### src/rtl/ripple_count_sampler.sv
// rtl/ripple_count_sampler.sv - synchronizes and stability-filters a ripple down-counter, counts wraps.
// Define RCS_GLITCH_CNT_EN to add the glitch_count output (values dropped before acceptance).
module ripple_count_sampler #(
  parameter int N          = 7,
  parameter int STABLE_CNT = 2,
  parameter int WRAP_W     = 8
) (
  input  logic              clk,
  input  logic              reset_n,
  input  logic [N-1:0]      cnt_in,
  input  logic              en,
  input  logic              wrap_clr,
  output logic [N-1:0]      cnt_out,
  output logic              cnt_valid,
  output logic              wrap_pulse,
  output logic [WRAP_W-1:0] wrap_count
`ifdef RCS_GLITCH_CNT_EN
  ,
  output logic [WRAP_W-1:0] glitch_count
`endif
);

  localparam logic [3:0]        R_SAT   = 4'(STABLE_CNT);
  localparam logic [3:0]        R_LAST  = 4'(STABLE_CNT - 1);
  localparam logic [WRAP_W-1:0] CNT_ONE = WRAP_W'(1);
  localparam logic [WRAP_W-1:0] CNT_MAX = '1;

  logic [N-1:0] s1;
  logic [N-1:0] s2;
  logic [N-1:0] s_prev;
  logic [3:0]   r;
  logic         match;
  logic         accept;
  logic         wrap;

  assign match  = (s2 == s_prev);
  assign accept = en && match && (r == R_LAST);
  // A down-counter only moves up at a wrap, so any accepted increase is one.
  assign wrap   = accept && cnt_valid && (s2 > cnt_out);

  always_ff @(posedge clk or negedge reset_n) begin
    if (!reset_n) begin
      s1     <= '0;
      s2     <= '0;
      s_prev <= '0;
    end else begin
      s1     <= cnt_in;
      s2     <= s1;
      s_prev <= s2;
    end
  end

  // r saturates at STABLE_CNT so a long stable run is accepted only once.
  always_ff @(posedge clk or negedge reset_n) begin
    if (!reset_n) begin
      r <= '0;
    end else if (!en || !match) begin
      r <= '0;
    end else if (r != R_SAT) begin
      r <= r + 4'd1;
    end
  end

  always_ff @(posedge clk or negedge reset_n) begin
    if (!reset_n) begin
      cnt_out   <= '0;
      cnt_valid <= 1'b0;
    end else if (accept) begin
      cnt_out   <= s2;
      cnt_valid <= 1'b1;
    end
  end

  always_ff @(posedge clk or negedge reset_n) begin
    if (!reset_n) begin
      wrap_pulse <= 1'b0;
      wrap_count <= '0;
    end else begin
      wrap_pulse <= wrap;
      if (wrap_clr) begin
        wrap_count <= wrap ? CNT_ONE : '0;
      end else if (wrap && (wrap_count != CNT_MAX)) begin
        wrap_count <= wrap_count + CNT_ONE;
      end
    end
  end

`ifdef RCS_GLITCH_CNT_EN
  logic drop;

  assign drop = en && !match && (r < R_SAT);

  always_ff @(posedge clk or negedge reset_n) begin
    if (!reset_n) begin
      glitch_count <= '0;
    end else if (wrap_clr) begin
      glitch_count <= drop ? CNT_ONE : '0;
    end else if (drop && (glitch_count != CNT_MAX)) begin
      glitch_count <= glitch_count + CNT_ONE;
    end
  end
`endif

endmodule

### config.mk
export PLATFORM = asap7
export DESIGN_NAME = ripple_count_sampler
export DESIGN_NICKNAME = d
export VERILOG_FILES = /design/src/rtl/ripple_count_sampler.sv
export SDC_FILE = /design/constraint.sdc
export NUM_CORES = 1
export LEC_CHECK = 0
export BUFFER_PORTS_ARGS = -buffer_cell BUFx2_ASAP7_75t_R
export CORE_MARGIN = 1
export CORE_UTILIZATION = 52
export CORNER = BC
export CTS_CLUSTER_DIAMETER = 10
export DETAILED_ROUTE_END_ITERATION = 16
export PLACE_DENSITY = 0.77
export RECOVER_POWER = 25
export SLEW_MARGIN = 20
export SYNTH_ARGS = -nofsm -noshare
export SYNTH_HDL_FRONTEND = slang
export SYNTH_SLANG_ARGS = --single-unit
### constraint.sdc
# times in ps, capacitances in fF
create_clock -name clk -period 210 [get_ports clk]
set_clock_uncertainty 10 [all_clocks]
set_input_delay 42 -clock clk [delete_from_list [all_inputs] [get_ports clk]]
set_output_delay 42 -clock clk [all_outputs]
set_load 0.5 [all_outputs]
==> results of run 1 <==
registers in the layout (all words and copies together) (netlist names):
name	count
cnt_valid	1
wrap_count	8
wrap_pulse	1
s2	7
r	4
s1	7
s_prev	7
cnt_out	7
what timing repair did:
| action | in CTS | in global routing |
|---|---|---|
| endpoints found under the setup margin | 8 | 15 |
| hold buffers | 14 | 0 |
| hold endpoints to repair | 7 | 0 |
| resized for setup | 0 | 2 |
| pin swaps | 7 | 2 |
| setup buffers | 0 | 2 |
synth_stat cells (4+ instances only):
| master | number |
|---|---|
| NOR2x1 | 4 |
| XNOR2x2 | 6 |
| DFFASRHQNx1 | 42 |
| OR3x1 | 5 |
| AND3x1 | 5 |
| OA21x2 | 9 |
| INVx1 | 39 |
| XOR2x2 | 5 |
| AND2x2 | 6 |
| NAND2x1 | 15 |
| OR2x2 | 4 |
| AO221x1 | 4 |
| AO21x1 | 4 |
metal layers:
layer | vias to the layer above | share of wire, % | track usage (%) | wire [um]
M6 | 0 | 0 | 0 | 0
M3 | 114 | 50 | 14.6 | 242
M7 | - | 0 | 0 | 0
M2 | 1081 | 36 | 14.9 | 175
M5 | 0 | 3.7 | 2.68 | 18
M1 | 768 | - | - | -
M4 | 21 | 9.5 | 2.84 | 46
worst max-delay path, cell delays in order (launching register included):
cell,delay [ps]
DFFASRHQNx1,49
XOR2x2,23
AO221x1,21
OR4x1,26
NAND2x1,11
AOI211x1,10
BUFx6f,19
AOI21x1,19
AO221x1,25
cell usage in the layout, fill, tap and decap left out, types with 2 or more instances in the layout:
| master | instances |
|---|---|
| BUFx2 | 47 |
| DFFASRHQNx1 | 42 |
| TIEHIx1 | 42 |
| INVx1 | 39 |
| BUFx3 | 32 |
| NAND2x1 | 14 |
| OA21x2 | 9 |
| AND2x2 | 6 |
| XNOR2x2 | 6 |
| XOR2x2 | 5 |
| OR3x1 | 5 |
| AO21x1 | 4 |
| OR2x2 | 4 |
| AO221x1 | 4 |
| AND3x1 | 4 |
| NOR2x1 | 4 |
| MAJx2 | 3 |
| AND4x1 | 3 |
| INVx4 | 2 |
| OR4x1 | 2 |
| AOI21x1 | 2 |
| AND5x2 | 2 |
| AO221x2 | 2 |
| BUFx6f | 2 |
where the power goes:
| group | switching [mW] | leakage (nW) | internal (mW) |
|---|---|---|---|
| sequential | 0.00653 | 4.84 | 0.227 |
| combinational | 0.0327 | 16.2 | 0.0301 |
| clock | 0.102 | 0.375 | 0.0444 |
through the flow:
step / worst slack [ps] / utilization [%] / setup TNS, ps
after floorplan: -16.3 / - / -87.2
after global placement: -12.7 / 69.0 / -72.5
after detailed placement: -14.2 / 69.0 / -82.8
after CTS: -17.3 / 72.1 / -116
after global routing: -25.7 / 72.5 / -175
final: -19.7 / 72.5 / -135
worst max path at each step:
stage | startpoint | slack (ps) | end
floorplan | s2[0]$_DFF_PN0_ | -16 | wrap_count[2]$_DFFE_PN0P_
global placement | s2[1]$_DFF_PN0_ | -13 | wrap_count[5]$_DFFE_PN0P_
detailed placement | s2[1]$_DFF_PN0_ | -14 | wrap_count[5]$_DFFE_PN0P_
CTS | cnt_out[3]$_DFFE_PN0P_ | -17 | wrap_count[2]$_DFFE_PN0P_
global route | s2[3]$_DFF_PN0_ | -26 | wrap_count[2]$_DFFE_PN0P_
finish | cnt_out[0]$_DFFE_PN0P_ | -20 | wrap_count[3]$_DFFE_PN0P_
area by class of cell:
type,instances,area [um^2]
inverter,40,1.79
multi-input combinational,92,10.9
clock inverter,2,0.160
clock buffer,6,0.437
tie,42,1.84
sequential,42,15.9
tap,54,1.57
timing repair buffer,76,6.20
fill,289,14.7
cells by family (layout without fill, tap and decap cells):
kind of cell    after synthesis  in the layout
compound gates               27             27
simple gates                 51             51
other cells                   1             42
buf+inv                      43            124
flops                        42             42
xor+xnor                     11             11
fa+ha+maj                     3              3
==> impl_metrics.csv, run 1 <==
group,metric,value,unit
run_status,status,"complete, but fails checks",
run_status,violations,"negative setup slack",
drt,drt_iter0_drc,44,
final_layout,areaGrowthSynthToFinish,36.1,%
floorplanning,die_height,9.41,um
clocking,cts_tree,"done",
global_routing,grt_max_degree,43,
logic_synthesis,synthTopCellsByArea,"DFFASRHQNx1, INVx1, NAND2x1, XNOR2x2, OA21x2",
sta,min_period,230,ps
sta,max_freq,4.35,GHz
logic_synthesis,netlist_area,28.5,um^2
power_and_ir_drop,power,443,uW
clocking,h-tree-depth,2,
sta,rsz0062_at_grt,"yes",
clocking,clk_pin_slew_worst_paths,29,ps
global_routing,grt_pass1_wl,795,um
logic_synthesis,syn_inst,178,
sta,slew_headroom,57.1,%
drt,vias_per_cell,5.60,
global_routing,grt_pass1_vias,1865,
worst_setup_path,worst_setup_path_end_kind,"flop",
power_and_ir_drop,power.leakage,21.4,nW
logic_synthesis,synth-main-ff-cell,"DFFASRHQNx1",
sta,hold_viol,0,
placement,routabilityCongestion,0.541,
logic_synthesis,yosysTopAreaCellShare,55.8,%
global_routing,overflow,0,
logic_synthesis,synth_fa_ha_area_share,1.38,%
worst_setup_path,critPathRequiredTime,227,ps
flow_run,cap_violations,0,
final_layout,antennaDiodeCount,0,
logic_synthesis,synth_comb_area_leader,"simple AND/OR/NAND/NOR gates",
worst_setup_path,crit_path_start_kind,"flop",
worst_setup_path,arrival,247,ps
logic_synthesis,async_reset_ff_share,100,%
final_layout,layoutNonFillerInstCount,354,
floorplanning,coreArea,53.5,um^2
sta,setup_viol,8,
sta,hold_slack,10.8,ps
floorplanning,fp.dieArea,88.5,um^2
final_layout,postLayoutCellArea,38.8,um^2
logic_synthesis,synth_top_area_cell,"DFFASRHQNx1",
sta,fin_crit_sh,109,%
placement,dp_hpwl,363,um
worst_setup_path,r2r.worst_path.cells,8,
drt,wl_per_cell,1.36,um
final_layout,final_net_count,310,
sta,fin_ws,-19.7,ps
logic_synthesis,netlist-cell-type-count,34,
clocking,cts.sinks,42,
worst_setup_path,r2r_start,"cnt_out[0]$_DFFE_PN0P_",
final_layout,drive_gt1_share,43.7,%
logic_synthesis,synthXorXnorAreaFrac,6.18,%
floorplanning,io_pins,28,
worst_setup_path,r2r-end,"wrap_count[3]$_DFFE_PN0P_",
floorplanning,rows,27,
drt,drt.antenna.violating_nets,0,
clocking,insertion_delay,40,ps
sta,slew_viol_final,0,
logic_synthesis,synth_compound_area_share,11.8,%
placement,io_buffers,27,
drt,num_vias,1984,
sta,max_slew.worst_pin.slew,137,ps
power_and_ir_drop,powerDensity,11400,mW/mm^2
logic_synthesis,synth-simple-area-share,17.4,%
placement,placed_cell_area,37.0,um^2
logic_synthesis,yosysSeqAreaShare,55.8,%
clocking,cts_max_path_buffers,2,
drt,wirelength,483,um
logic_synthesis,synth.avg_cell_area,0.160,um^2
drt,first_pass_iters,4,
worst_setup_path,ff2ff_setup_slack,-20,ps
clocking,cts_buffers,5,
drt,drc,0,
global_routing,track_usage,7.17,%
clocking,cts_root_buf,"BUFx2",
logic_synthesis,ys_ff_latch,42,
worst_setup_path,cp_max_fo,8,
worst_setup_path,critical_path_class,"reg -> reg",
floorplanning,initial_core_util,53.3,%
logic_synthesis,yosys_warnings,1,
placement,dp_cells,330,
power_and_ir_drop,irDropWorstVdd,2.93,mV
floorplanning,chipWidth,9.41,um
min_path,hold_path.class,"in -> async",
No activity file was read; power rests on OpenSTA's default activity.
==> run 2: changes to the inputs <==
==> constraint.sdc (replaced) <==
# times in ps, capacitances in fF
create_clock -name clk -period 210 [get_ports clk]
set_clock_uncertainty 10 [all_clocks]
set_input_delay 42 -clock clk [delete_from_list [all_inputs] [get_ports clk]]
set_output_delay 42 -clock clk [all_outputs]
set_load 5 [all_outputs]
==> impl_metrics.csv, run 2 (same netlist as run 1, synthesis figures left out) <==
group,metric,value,unit
global_routing,grt_max_degree,43,
worst_setup_path,ff2ff_setup_slack,-23,ps
power_and_ir_drop,swShare,33.0,%
global_routing,track_usage,7.31,%
final_layout,final_cell_mix,"BUFx2, DFFASRHQNx1, TIEHIx1",
clocking,insertion_delay,41,ps
placement,io_buffers,27,
floorplanning,coreArea,53.5,um^2
drt,num_vias,1944,
floorplanning,chipWidth,9.41,um
clocking,h-tree-depth,2,
sta,min_period,233,ps
floorplanning,io_pins,28,
drt,wirelength,492,um
final_layout,final_net_count,309,
worst_setup_path,r2r.worst_path.cells,8,
sta,setup_tns,-158,ps
final_layout,fill_cells,275,
sta,rsz0062_at_grt,"yes",
drt,drc,0,
sta,setup_viol,8,
final_layout,areaGrowthSynthToFinish,35.5,%
floorplanning,initial_core_util,53.3,%
worst_setup_path,worst_setup_path_end_kind,"flop",
drt,route.m4.wl,36,um
sta,fin_ws,-22.8,ps
flow_run,cap_violations,0,
power_and_ir_drop,power,448,uW
clocking,cts_tree,"done",
min_path,hold_path.class,"in -> async",
sta,max_slew.worst_pin.slew,143,ps
drt,drt_iter0_drc,41,
power_and_ir_drop,seqPwrFrac,52.1,%
drt,wl_m3,266,um
worst_setup_path,cp_max_fo,8,
run_status,status,"complete, but fails checks",
final_layout,largest_register_ffs,8,
drt,vias_per_cell,5.51,
final_layout,regMostFlops,"wrap_count",
worst_setup_path,arrival,250,ps
clocking,cts_buffers,5,
power_and_ir_drop,power.leakage,21.4,nW
worst_setup_path,crit_path_start_kind,"flop",
run_status,violations,"negative setup slack",
worst_setup_path,r2r_start,"s2[3]$_DFF_PN0_",
drt,wl_per_cell,1.39,um
power_and_ir_drop,clockPowerShare,33.2,%
final_layout,layout_commonest_cell,"BUFx2",
floorplanning,die_height,9.41,um
drt,drt.antenna.violating_nets,0,
clocking,cts_max_path_buffers,2,
global_routing,grt_pass1_vias,1910,
placement,routabilityCongestion,0.549,
placement,dp_slack,-17.6,ps
floorplanning,fp.dieArea,88.5,um^2
drt,first_pass_iters,2,
sta,max_freq,4.30,GHz
power_and_ir_drop,p_sw,148,uW
power_and_ir_drop,powerDensity,11600,mW/mm^2
worst_setup_path,critical_path_class,"reg -> reg",
sta,hold_viol,0,
sta,slew_headroom,55.2,%
power_and_ir_drop,irDropWorstVdd,3.25,mV
final_layout,drive_gt1_share,43.5,%
clocking,cts.sinks,42,
sta,slew_viol_final,0,
clocking,clk_pin_slew_worst_paths,30,ps
power_and_ir_drop,power.internal,300,uW
drt,m2Wirelength,172,um
global_routing,grt_pass1_wl,816,um
clocking,cts_root_buf,"BUFx2",
global_routing,overflow,0,
worst_setup_path,r2r-end,"wrap_count[2]$_DFFE_PN0P_",
worst_setup_path,startpoint,"s2[3]$_DFF_PN0_",
placement,dp_hpwl,380,um
worst_setup_path,critPathRequiredTime,227,ps
sta,fin_crit_sh,111,%
power_and_ir_drop,power_frac_comb,14.7,%
floorplanning,rows,27,
final_layout,antennaDiodeCount,0,
## run 2: how the worst max path moves through the flow
stage                                           end  slack (ps)  cells after the start
after floorplan           wrap_count[2]$_DFFE_PN0P_         -19                      8
after global placement    wrap_count[2]$_DFFE_PN0P_         -15                      8
after detailed placement  wrap_count[2]$_DFFE_PN0P_         -18                      8
after CTS                 wrap_count[2]$_DFFE_PN0P_         -23                      8
after global routing      wrap_count[5]$_DFFE_PN0P_         -28                      8
final                     wrap_count[2]$_DFFE_PN0P_         -23                      8
## run 2: power groups by stage
stage | clock (mW) | sequential [mW] | combinational, mW
2_1_floorplan | 0 | 0.241 | 0.0355
4_1_cts | 0.151 | 0.233 | 0.0656
5_1_grt | 0.159 | 0.234 | 0.0691
6_report | 0.149 | 0.233 | 0.0660
3_3_place_gp | 0 | 0.240 | 0.0595
3_5_place_dp | 0 | 0.240 | 0.0600
## run 2: final cells by class
type	count	area, um^2	area share [%]
Sequential cell	42	15.9	41.1
Multi-Input combinational cell	92	10.9	28.1
Timing Repair Buffer	75	6.08	15.7
Tie cell	42	1.84	4.75
Inverter	40	1.81	4.67
Tap cell	54	1.57	4.07
Clock buffer	5	0.365	0.942
Clock inverter	3	0.248	0.641
## run 2: metrics by stage
step	std cells	hold slack, ps	util (%)	cell area (um^2)
2_1_floorplan	219	15.1	-	30.7
3_3_place_gp	331	21.0	69.1	37.0
3_5_place_dp	331	21.2	69.1	37.0
4_1_cts	353	9.63	72.2	38.6
5_1_grt	353	7.55	72.3	38.7
6_report	353	7.41	72.3	38.7
## run 2: worst max-delay path: stages (launching register included)
cell	delay, ps
DFFASRHQNx1	54
XOR2x2	23
AO21x1	17
OR3x1	21
AO21x1	17
AOI211x1	14
BUFx6f	18
AND5x2	29
AO221x2	16
## run 2: timing repair
action                                  4_1_cts  5_1_grt
hold buffers                                 14        0
gates resized for setup                       0        2
setup buffers                                 0        0
pin swaps                                     0        3
hold endpoints to repair                      7        0
endpoints found under the setup margin        8       15
## run 2: routing by layer
| metal | up-vias | GRT usage, % | part of all wire, % |
|---|---|---|---|
| M7 | - | 0 | 0 |
| M6 | 0 | 0 | 0 |
| M5 | 0 | 2.24 | 3.3 |
| M4 | 25 | 2.56 | 7.3 |
| M3 | 102 | 16.0 | 54 |
| M2 | 1050 | 14.6 | 35 |
| M1 | 767 | - | - |
